### config.mk
export PLATFORM = ihp-sg13g2
export DESIGN_NAME = run_controller
export DESIGN_NICKNAME = d
export VERILOG_FILES = /design/src/rtl/run_controller.sv
export SDC_FILE = /design/constraint.sdc
export NUM_CORES = 1
export LEC_CHECK = 0
export ABC_AREA = 0
export BUFFER_PORTS_ARGS = -buffer_cell sg13g2_buf_2
export CAP_MARGIN = 20
export CORE_MARGIN = 35
export CORE_UTILIZATION = 43
export DETAILED_ROUTE_END_ITERATION = 6
export PLACE_DENSITY = 0.66
export SLEW_MARGIN = 20
export SYNTH_ARGS = -nofsm -noshare
export SYNTH_HDL_FRONTEND = slang
export SYNTH_SLANG_ARGS = --single-unit
### constraint.sdc
create_clock -name clk -period 2 [get_ports clk]
set_clock_uncertainty 0.1 [all_clocks]
set_input_delay 0.2 -clock clk [delete_from_list [all_inputs] [get_ports clk]]
set_output_delay 0.2 -clock clk [all_outputs]
set_load 0.05 [all_outputs]
### src/rtl/run_controller.sv
// Run/pause/step/halt sequencer for a CPU, with a RUN-mode clock divider,
// a single PC breakpoint and saturating instruction statistics.
module run_controller #(
  parameter int RUN_DIV = 1,
  parameter int CNT_W   = 32
) (
  input  logic             clk,
  input  logic             rst,
  input  logic             go,
  input  logic             step,
  input  logic             halt,
  input  logic             is_jump,
  input  logic             is_branch,
  input  logic             branched,
  input  logic [31:0]      pc,
  input  logic [31:0]      bp_addr,
  input  logic             bp_en,
  input  logic             clr_stats,
  output logic             cpu_en,
  output logic [1:0]       state,
  output logic [CNT_W-1:0] inst_cnt,
  output logic [CNT_W-1:0] jump_cnt,
  output logic [CNT_W-1:0] branch_cnt,
  output logic [CNT_W-1:0] taken_cnt
);

  typedef enum logic [1:0] {
    ST_PAUSE = 2'd0,
    ST_RUN   = 2'd1,
    ST_STEP  = 2'd2,
    ST_HALT  = 2'd3
  } state_t;

  localparam int              DIV_W    = 16;
  localparam logic [DIV_W-1:0] DIV_LAST = DIV_W'(RUN_DIV - 1);
  localparam logic [CNT_W-1:0] CNT_MAX  = '1;

  state_t           cur;
  state_t           nxt;
  logic [DIV_W-1:0] div_cnt;
  logic             bp_skip;
  logic             tick;
  logic             bp_hit;

  assign tick   = (div_cnt == DIV_LAST);
  assign bp_hit = bp_en && (pc == bp_addr) && !bp_skip;
  assign state  = cur;

  // Halt and the breakpoint veto the commit in the very cycle they appear.
  always_comb begin
    cpu_en = 1'b0;
    case (cur)
      ST_RUN:  cpu_en = tick && !halt && !bp_hit;
      ST_STEP: cpu_en = !halt;
      default: cpu_en = 1'b0;
    endcase
  end

  always_comb begin
    nxt = cur;
    if (halt && cur != ST_HALT) begin
      nxt = ST_HALT;
    end else begin
      case (cur)
        ST_PAUSE: begin
          if (go)        nxt = ST_RUN;
          else if (step) nxt = ST_STEP;
        end
        ST_RUN: begin
          if ((tick && bp_hit) || go) nxt = ST_PAUSE;
        end
        ST_STEP: nxt = ST_PAUSE;
        default: nxt = ST_HALT;
      endcase
    end
  end

  function automatic logic [CNT_W-1:0] bump(input logic [CNT_W-1:0] v, input logic inc);
    return (inc && v != CNT_MAX) ? v + CNT_W'(1) : v;
  endfunction

  always_ff @(posedge clk) begin
    if (rst) begin
      cur        <= ST_PAUSE;
      div_cnt    <= '0;
      bp_skip    <= 1'b0;
      inst_cnt   <= '0;
      jump_cnt   <= '0;
      branch_cnt <= '0;
      taken_cnt  <= '0;
    end else begin
      cur     <= nxt;
      div_cnt <= (cur == ST_RUN && nxt == ST_RUN && !tick) ? div_cnt + DIV_W'(1) : '0;

      // Leaving PAUSE arms the skip so a resume at the breakpoint executes it once.
      if (cur == ST_PAUSE && (nxt == ST_RUN || nxt == ST_STEP)) bp_skip <= 1'b1;
      else if (cpu_en)                                          bp_skip <= 1'b0;

      if (clr_stats) begin
        inst_cnt   <= '0;
        jump_cnt   <= '0;
        branch_cnt <= '0;
        taken_cnt  <= '0;
      end else if (cpu_en) begin
        inst_cnt   <= bump(inst_cnt, 1'b1);
        jump_cnt   <= bump(jump_cnt, is_jump);
        branch_cnt <= bump(branch_cnt, is_branch);
        taken_cnt  <= bump(taken_cnt, is_branch && branched);
      end
    end
  end

endmodule

==> flow_metrics.env, run 1 <==
export IMPL_final_cell_mix="buf_2, tiehi, dfrbpq_1, nor2_1, inv_1"
export IMPL_grt_pass1_wl_um=58700
export IMPL_pwr_share_clk_pct=44.5
export IMPL_p_int_uw=6500
export IMPL_switching_share_pct=16.2
export IMPL_ant_nets=0
export IMPL_fmax_mhz=534
export IMPL_wire_per_inst_um=27.0
export IMPL_routed_wirelength_um=39500
export IMPL_slowest_delay_ps=200
export IMPL_arrival_ps=2030
export IMPL_die_area_mm2=0.0685
export IMPL_min_from="go"
export IMPL_synth_top_flop_cell="dfrbpq_1"
export IMPL_rsz0062_at_grt="true"
export IMPL_core_area_mm2=0.0355
export IMPL_numPortBuffers=204
export IMPL_clk_latency_ps=380
export IMPL_clock_path_buffers=3
export IMPL_required_ps=2150
export IMPL_crit_path_end_kind="flip-flop"
export IMPL_p_per_area_mw_per_mm2=374
export IMPL_hp_class="in2reg"
export IMPL_status="finished, violations left"
export IMPL_crit_type="reg2reg"
export IMPL_path_cells="nor4_1, nand4_1, buf_2, or2_1, o21ai_1, buf_2, buf_1, o21ai_1, nor3_1, mux2_1"
export IMPL_drive_above_1_share_pct=20.2
export IMPL_start_kind="flip-flop"
export IMPL_p_leak_uw=1.03
export IMPL_vdd_drop_max_mv=5.63
export IMPL_antenna_found_initial=0
export IMPL_worst_slew_pin_slew_ps=319
export IMPL_slew_viol_final=0
export IMPL_cts_root_buf="buf_8"
export IMPL_final_setup_viol_count=0
export IMPL_ys_seq_elements=147
export IMPL_multi_input_area_mm2=0.00773
export IMPL_synth_area_mm2=0.0158
export IMPL_first_global_vias=8190
export IMPL_worstRegToRegCells=10
export IMPL_drt_iter0_markers=341
export IMPL_num_vias=8038
export IMPL_worst_path_max_delay_cell="dfrbpq_1"
export IMPL_cts_sinks=147
export IMPL_comb_power_share_pct=3.9
export IMPL_r2r_start="div_cnt[4]"
export IMPL_synth_cell_types=34
export IMPL_p_total_uw=7760
export IMPL_post_route_period_util_pct=93.7
export IMPL_fp_dieW_um=262
export IMPL_std_cell_rows=49
export IMPL_overflow=0
export IMPL_register_area_mm2=0.00720
export IMPL_cap_violations=0
export IMPL_clk_pin_slew_ps=30
export IMPL_ys_warn_count=1
export IMPL_worstHoldPathCells=5
export IMPL_hold_viol_final=0
export IMPL_grt_max_degree=17
export IMPL_hpwl_um=32100
export IMPL_drc_errors=0
export IMPL_place_congestion=0.544
export IMPL_cts_tree="done"
export IMPL_ys_seq_area_share_pct=45.5
export IMPL_worst_r2r_endpoint="inst_cnt[26]"
export IMPL_final_common_cell="buf_2"
export IMPL_grtUsageTotal_pct=7.46
export IMPL_area_growth_pct=31.2
export IMPL_avgSynthCellArea_um2=15.7
export IMPL_violations="fanout limit"
export IMPL_n_tap_cell=0
export IMPL_relSlewSlack_pct=87.3
export IMPL_fin_nets=1525
export IMPL_fin_tns_setup_ps=0
export IMPL_dr_pass1_iters=4
export IMPL_die_y_um=262
export IMPL_antennaDiodeCount=0
export IMPL_syn_inst=1007
export IMPL_power_frac_seq_pct=51.5
export IMPL_start_util_pct=44.6
export IMPL_hold_end="bp_skip"
export IMPL_cts_max_level=5
export IMPL_via_per_inst=5.50
export IMPL_ff2ff_setup_slack_ps=130
export IMPL_drv_fanout=1
export IMPL_p_sw_uw=1260
export IMPL_fin_crit_ps=1870
export IMPL_ios=205
export IMPL_numCtsBuffers=49
export IMPL_fill_cells=1975
export IMPL_cp_max_fo=5
## final cells by class
| type | count | share of cell area, % |
|---|---|---|
| clock inverter | 13 | 0.341 |
| clock buffer | 49 | 7.25 |
| tie | 147 | 5.14 |
| inverter | 62 | 1.65 |
| timing repair buffer | 308 | 13.7 |
| sequential | 147 | 34.7 |
| multi-input combinational | 736 | 37.2 |
## cell families after synthesis
family          Yosys count  share of synthesized area, %
xor+xnor                 73                          6.70
flops                   147                          45.5
compound gates          153                          9.58
simple gates            475                          28.3
buf+inv                 123                          5.79
mux                      35                          4.01
other cells               1                        0.0459
## power by group through the flow
stage                     combinational, uW  clock (uW)  sequential [uW]
after floorplan                         150           0             4040
after global placement                  283           0             4030
after detailed placement                285           0             4030
after CTS                               295        3500             4000
after global routing                    337        3660             4000
final                                   304        3460             4000
## Yosys cell counts, drive strengths merged, types with 26 or more instances
| cell | count | area [um2] |
|---|---|---|
| nand2 | 43 | 312 |
| mux2 | 35 | 635 |
| o21ai | 48 | 435 |
| xnor2 | 62 | 900 |
| nor2 | 114 | 835 |
| nand3 | 57 | 517 |
| and2 | 65 | 590 |
| buf | 61 | 573 |
| or3 | 26 | 330 |
| a21oi | 76 | 700 |
| inv | 62 | 343 |
| nor3 | 42 | 396 |
| dfrbpq | 147 | 7200 |
| nand4 | 53 | 577 |
## per-layer routing
layer / GRT usage, % / wire length (um) / up-vias
Metal1: - / - / 4356
Metal2: 19.4 / 22700 / 3558
Metal3: 11.3 / 16200 / 122
Metal4: 0 / 658 / 2
Metal5: 0 / 9 / -
## worst max path at each step
stage                         to        start  slack (ps)
floorplan           inst_cnt[11]  inst_cnt[5]         190
global placement          cpu_en  bp_addr[15]          60
detailed placement  jump_cnt[27]  div_cnt[11]          90
CTS                       cpu_en   div_cnt[1]           6
global route              cpu_en   div_cnt[1]          -4
finish              inst_cnt[26]   div_cnt[4]         130
## sequential cells by signal (all words and copies together), names as in the netlist
| register | cells |
|---|---|
| state | 2 |
| taken_cnt | 32 |
| branch_cnt | 32 |
| jump_cnt | 32 |
| inst_cnt | 32 |
| bp_skip | 1 |
| div_cnt | 16 |
## through the flow
stage / std cells / utilization (%) / worst slack (ps) / area, um2 / hold WS [ps]
6_report: 1462 / 58.5 / 126 / 20700 / 45.9
3_5_place_dp: 1385 / 53.4 / 86.8 / 18900 / 215
5_1_grt: 1462 / 58.5 / -4.16 / 20700 / 14.6
2_1_floorplan: 1153 / - / 185 / 16900 / 183
4_1_cts: 1453 / 58.1 / 6.04 / 20600 / 7.92
3_3_place_gp: 1385 / 53.4 / 58.9 / 18900 / 210
## what timing repair did
item	4_1_cts	5_1_grt
pin swaps	3	5
hold buffers	4	1
setup endpoints to repair	1	42
gates resized for setup	2	12
endpoints found under the hold margin	3	1
setup buffers	2	8
cloned	0	0
## worst max-delay path: cells and delay by family, from the launching register on
kind | cells | cell delay [ps]
AO/OA/AOI/OAI | 2 | 290
buffers and inverters | 3 | 340
multiplexers | 1 | 190
flip-flops | 1 | 200
AND/OR/NAND/NOR | 4 | 640
No activity file was read; power rests on OpenSTA's default activity.
==> inputs of run 2 (changes only) <==
--- a/config.mk
+++ b/config.mk
@@ -11,6 +11,7 @@
 export CORE_MARGIN = 35
 export CORE_UTILIZATION = 43
 export DETAILED_ROUTE_END_ITERATION = 6
+export GPL_TIMING_DRIVEN = 0
 export PLACE_DENSITY = 0.66
 export SLEW_MARGIN = 20
 export SYNTH_ARGS = -nofsm -noshare
==> run 2 against run 1 <==
  * The flow still finishes with violations (fanout limit)
  * Final cell count rose by 1.9%
  * Routed wire length is 6.2% higher
  * Flip-flop and latch count did not move
  * Combinational power is 8.6% higher
  * Critical endpoint is now jump_cnt[28]
==> flow_metrics.env, run 2 (same netlist as run 1, synthesis figures left out) <==
export IMPL_crit_type="reg2reg"
export IMPL_n_tap_cell=0
export IMPL_required_ps=2140
export IMPL_status="finished, violations left"
export IMPL_path_cells="nor4_2, nand4_1, buf_4, or2_1, buf_8, o21ai_1, buf_2, o21ai_1, buf_2, buf_8, buf_16, or3_1, a21oi_2"
export IMPL_drv_fanout=1
export IMPL_core_area_mm2=0.0355
export IMPL_drt_iter0_markers=347
export IMPL_grt_pass1_wl_um=61000
export IMPL_comb_power_share_pct=4.2
export IMPL_clk_latency_ps=370
export IMPL_ant_nets=0
export IMPL_relSlewSlack_pct=87.3
export IMPL_start_kind="flip-flop"
export IMPL_p_sw_uw=1290
export IMPL_crit_path_end_kind="flip-flop"
export IMPL_violations="fanout limit"
export IMPL_p_total_uw=7800
export IMPL_wire_per_inst_um=28.2
export IMPL_p_leak_uw=1.00
export IMPL_switching_share_pct=16.6
export IMPL_std_cell_rows=49
export IMPL_pwr_share_clk_pct=44.6
export IMPL_cts_root_buf="buf_8"
export IMPL_antennaDiodeCount=0
export IMPL_power_frac_seq_pct=51.2
export IMPL_clk_pin_slew_ps=30
export IMPL_area_growth_pct=34.7
export IMPL_final_setup_viol_count=0
export IMPL_drive_above_1_share_pct=22.3
export IMPL_overflow=0
export IMPL_p_per_area_mw_per_mm2=366
export IMPL_top_layer="Metal4"
export IMPL_post_place_ws_ps=-281
export IMPL_final_cell_mix="buf_2, tiehi, dfrbpq_1, nor2_1, buf_1"
export IMPL_placed_cell_area_mm2=0.0189
export IMPL_fin_crit_ps=1970
export IMPL_slowest_delay_ps=220
export IMPL_grt_max_degree=17
export IMPL_die_area_mm2=0.0685
export IMPL_antenna_found_initial=0
export IMPL_wl_metal3_um=18100
export IMPL_worst_path_max_delay_cell="dfrbpq_1"
export IMPL_start_util_pct=44.6
export IMPL_cap_violations=0
export IMPL_fin_ws_ps=31.3
export IMPL_final_area_mm2=0.0213
export IMPL_num_vias=8365
export IMPL_dr_pass1_iters=4
export IMPL_cp_max_fo=8
export IMPL_numCtsBuffers=49
export IMPL_multi_input_area_mm2=0.00781
export IMPL_via_per_inst=5.61
export IMPL_first_global_vias=8373
export IMPL_fill_cells=1945
export IMPL_post_route_period_util_pct=98.4
export IMPL_worst_slew_pin_slew_ps=318
export IMPL_fp_dieW_um=262
export IMPL_drc_errors=0
export IMPL_wl_metal2_um=23100
export IMPL_p_int_uw=6510
export IMPL_wl_metal4_um=740
export IMPL_cts_sinks=147
export IMPL_final_common_cell="buf_2"
export IMPL_arrival_ps=2110
export IMPL_fmax_mhz=508
export IMPL_slew_viol_final=0
export IMPL_die_y_um=262
export IMPL_clock_path_buffers=3
export IMPL_hold_viol_final=0
export IMPL_rsz0062_at_grt="true"
export IMPL_grtUsageTotal_pct=7.83
export IMPL_register_area_mm2=0.00721
export IMPL_numPortBuffers=203
export IMPL_ios=205
export IMPL_place_congestion=0.532
export IMPL_hpwl_um=33700
export IMPL_vdd_drop_max_mv=11.4
export IMPL_cts_max_level=5
export IMPL_hp_class="in2reg"
export IMPL_cts_tree="done"
export IMPL_fin_nets=1553
export IMPL_routed_wirelength_um=41900
run 2: cell count changes in the layout (fill, tap and decap cells not counted), moves of 2 or more:
| cell | delta |
|---|---|
| a21oi_1 | -5 |
| a21oi_2 | +5 |
| buf_1 | +10 |
| buf_16 | +3 |
| buf_2 | +5 |
| buf_4 | +3 |
| buf_8 | +7 |
| dfrbpq_1 | -4 |
| dfrbpq_2 | +4 |
| nor3_1 | -3 |
| nor3_2 | +3 |
| nor4_1 | -2 |
| nor4_2 | +2 |
run 2: power groups by stage:
stage	clock [uW]	sequential (uW)	combinational, uW
6_report	3480	4000	330
5_1_grt	3660	3990	363
4_1_cts	3510	4000	313
3_5_place_dp	0	4030	291
3_3_place_gp	0	4030	276
2_1_floorplan	0	4040	150
run 2: worst max-delay path: cells and delay by family (launching register included):
family	cells	cell delay [ps]
buffers and inverters	6	630
AND/OR/NAND/NOR	4	580
AO/OA/AOI/OAI	3	300
flip-flops	1	220
run 2: layout make-up:
class                           count  share of cell area, %
Multi-Input combinational cell    736                   36.7
Sequential cell                   147                   33.9
Timing Repair Buffer              277                   12.7
Clock buffer                       49                   7.06
Tie cell                          147                   5.01
Buffer                             59                   2.82
Inverter                           62                   1.61
Clock inverter                     13                  0.332
run 2: path summary, 6_finish.rpt:
kind	from	endpoint	slack [ps]	cells after the start
worst min register to register	bp_skip	bp_skip	210	2
worst max-delay path	div_cnt[1]	jump_cnt[28]	30	13
worst max register to register	div_cnt[1]	jump_cnt[28]	30	13
worst min-delay path	go	bp_skip	50	5
run 2: routing by layer:
| layer | global-route usage (%) | vias up |
|---|---|---|
| Metal4 | 0.0493 | 0 |
| Metal2 | 19.5 | 3810 |
| Metal5 | 0 | - |
| Metal3 | 12.5 | 134 |
| Metal1 | - | 4421 |
run 2: stage by stage:
stage / setup TNS [ps] / util (%) / hold WS (ps) / cells
2_1_floorplan: 0 / - / 183 / 1153
5_1_grt: -632 / 60.0 / 38.3 / 1490
3_3_place_gp: -2450 / 52.8 / 208 / 1356
4_1_cts: 0 / 58.6 / 17.2 / 1466
6_report: 0 / 60.0 / 47.3 / 1490
3_5_place_dp: -9840 / 53.4 / 208 / 1385
run 2: timing repair:
action / CTS / global route
gates resized for setup: 13 / 46
setup buffers: 16 / 25
endpoints found under the setup margin: 87 / 73
gates cloned: 0 / 0
pin swaps: 8 / 33
hold buffers: 5 / 0
endpoints found under the hold margin: 4 / 0
==> inputs of run 3 (changes only) <==
==> constraint.sdc (replaced) <==
create_clock -name clk -period 2.5 [get_ports clk]
set_clock_uncertainty 0.1 [all_clocks]
set_input_delay 0.25 -clock clk [delete_from_list [all_inputs] [get_ports clk]]
set_output_delay 0.25 -clock clk [all_outputs]
set_load 0.05 [all_outputs]
==> run 3 against run 2 <==
  * The flow still finishes with violations (fanout limit)
  * Clock power fell by 20%
  * Non-clock buffer count decreased by 40
  * Routed wire length shrank 1.8%
  * Global-route usage decreased by 0.063 points
  * Register-to-register slack improved by 230 ps
  * Core utilization shrank 2.1 points
  * Via count fell by 2.5%
  * Power shrank 20%
  * Clock-buffer cell count unchanged
  * Combinational power down 28%
  * Sequential power fell by 20%
  * Critical path type is now reg2out
==> flow_metrics.env, run 3 (same netlist as run 1, synthesis figures left out) <==
export IMPL_crit_path_end_kind="primary output"
export IMPL_final_setup_viol_count=0
export IMPL_critPathLaunch="div_cnt[11]"
export IMPL_wire_per_inst_um=28.4
export IMPL_core_area_mm2=0.0355
export IMPL_arrival_ps=2000
export IMPL_drive_above_1_share_pct=19.7
export IMPL_hold_viol_final=0
export IMPL_numPortBuffers=203
export IMPL_status="finished, violations left"
export IMPL_drc_errors=0
export IMPL_num_vias=8156
export IMPL_start_util_pct=44.6
export IMPL_min_from="rst"
export IMPL_fin_ws_ps=146
export IMPL_via_per_inst=5.62
export IMPL_r2r_start="div_cnt[11]"
export IMPL_die_y_um=262
export IMPL_crit_type="reg2out"
export IMPL_vdd_drop_max_mv=3.73
export IMPL_place_congestion=0.532
export IMPL_first_global_vias=8265
export IMPL_final_common_cell="buf_2"
export IMPL_routed_wirelength_um=41200
export IMPL_cts_sinks=147
export IMPL_p_per_area_mw_per_mm2=302
export IMPL_fin_tns_setup_ps=0
export IMPL_die_area_mm2=0.0685
export IMPL_slew_viol_final=0
export IMPL_grtUsageTotal_pct=7.76
export IMPL_required_ps=2150
export IMPL_antennaDiodeCount=0
export IMPL_drt_iter0_markers=366
export IMPL_grt_max_degree=17
export IMPL_cp_max_fo=8
export IMPL_cap_violations=0
export IMPL_p_leak_uw=1.03
export IMPL_placed_cell_area_mm2=0.0189
export IMPL_cts_root_buf="buf_8"
export IMPL_area_growth_pct=29.9
export IMPL_clock_path_buffers=3
export IMPL_grt_pass1_wl_um=60500
export IMPL_final_cell_mix="buf_2, dfrbpq_1, tiehi, nor2_1"
export IMPL_worst_slew_pin_slew_ps=425
export IMPL_hpwl_um=33700
export IMPL_fp_dieW_um=262
export IMPL_ios=205
export IMPL_dr_pass1_iters=4
export IMPL_fmax_mhz=425
export IMPL_antenna_found_initial=0
export IMPL_drv_fanout=1
export IMPL_post_route_period_util_pct=94.2
export IMPL_hold_end="bp_skip"
export IMPL_p_total_uw=6210
export IMPL_fin_crit_ps=2350
export IMPL_cts_tree="done"
export IMPL_post_place_ws_ps=219
export IMPL_worstHoldPathCells=2
export IMPL_ant_nets=0
export IMPL_clk_latency_ps=370
export IMPL_hp_class="in2reg"
export IMPL_overflow=0
export IMPL_relSlewSlack_pct=83.1
export IMPL_n_tap_cell=0
export IMPL_worst_r2r_endpoint="branch_cnt[23]"
export IMPL_start_kind="flip-flop"
export IMPL_final_area_mm2=0.0206
export IMPL_worstRegToRegCells=11
export IMPL_std_cell_rows=49
export IMPL_violations="fanout limit"
export IMPL_ff2ff_setup_slack_ps=260
export IMPL_numCtsBuffers=49
export IMPL_clk_pin_slew_ps=30
export IMPL_fin_nets=1513
export IMPL_cts_max_level=5
## run 3: cell types whose count changed in the layout (fill, tap and decap cells not counted), moves of 3 or more
cell / previous run / this run
buf_16: 19 / 16
buf_8: 46 / 36
dfrbpq_1: 141 / 147
nor3_1: 37 / 40
dfrbpq_2: 6 / 0
buf_2: 223 / 216
nor4_1: 7 / 11
nor4_2: 6 / 2
a21oi_1: 67 / 74
a21oi_2: 9 / 2
nor3_2: 5 / 2
buf_1: 81 / 66
dlygate4sd3_1: 5 / 2
## run 3: layout make-up
cell class / instances / area (um2)
plain buffers: 61 / 573
clock buffers: 49 / 1500
clock inverters: 13 / 70.8
fillers: 1992 / 14900
inverters: 62 / 343
multi-input cells: 736 / 7690
flip-flops and latches: 147 / 7200
tie cells: 147 / 1070
repair buffers: 235 / 2100
## run 3: layer usage
layer / wire (um) / part of all wire, % / track usage, %
Metal4: 748 / 1.8 / 0.0493
Metal3: 17900 / 43 / 12.4
Metal5: 0 / 0 / 0
Metal2: 22600 / 55 / 19.3
## run 3: report_power, final
group | internal [uW] | switching [uW] | total [uW]
Clock | 1910 | 861 | 2770
Sequential | 3190 | 3.90 | 3200
Combinational | 82.9 | 154 | 237
Total | 5190 | 1020 | 6210
## run 3: metrics by stage
stage | std cells | hold slack (ps) | utilization (%)
floorplan | 1153 | 183 | -
global placement | 1356 | 208 | 52.8
detailed placement | 1385 | 208 | 53.4
CTS | 1449 | 10.2 | 57.9
global route | 1450 | 6.42 | 57.9
finish | 1450 | 32.6 | 57.9
## run 3: critical path: stages (launching register included)
cell,delay [ps]
dfrbpq_1,210
nor4_1,260
nand4_1,150
buf_4,120
or2_1,100
buf_4,90
o21ai_1,230
nor2_2,200
inv_4,90
buf_2,180
## run 3: what timing repair did
item / CTS / global route
resized for setup: 0 / 0
setup endpoints to repair: 0 / 8
setup buffers: 0 / 1
hold buffers: 2 / 0
endpoints found under the hold margin: 2 / 0
## run 3: worst max-delay path by stage
stage	endpoint	slack [ps]	cells past startpoint
after floorplan	inst_cnt[11]	690	10
after global placement	branch_cnt[28]	360	8
after detailed placement	branch_cnt[23]	220	10
after CTS	cpu_en	20	8
after global routing	cpu_en	-20	9
final	cpu_en	150	9
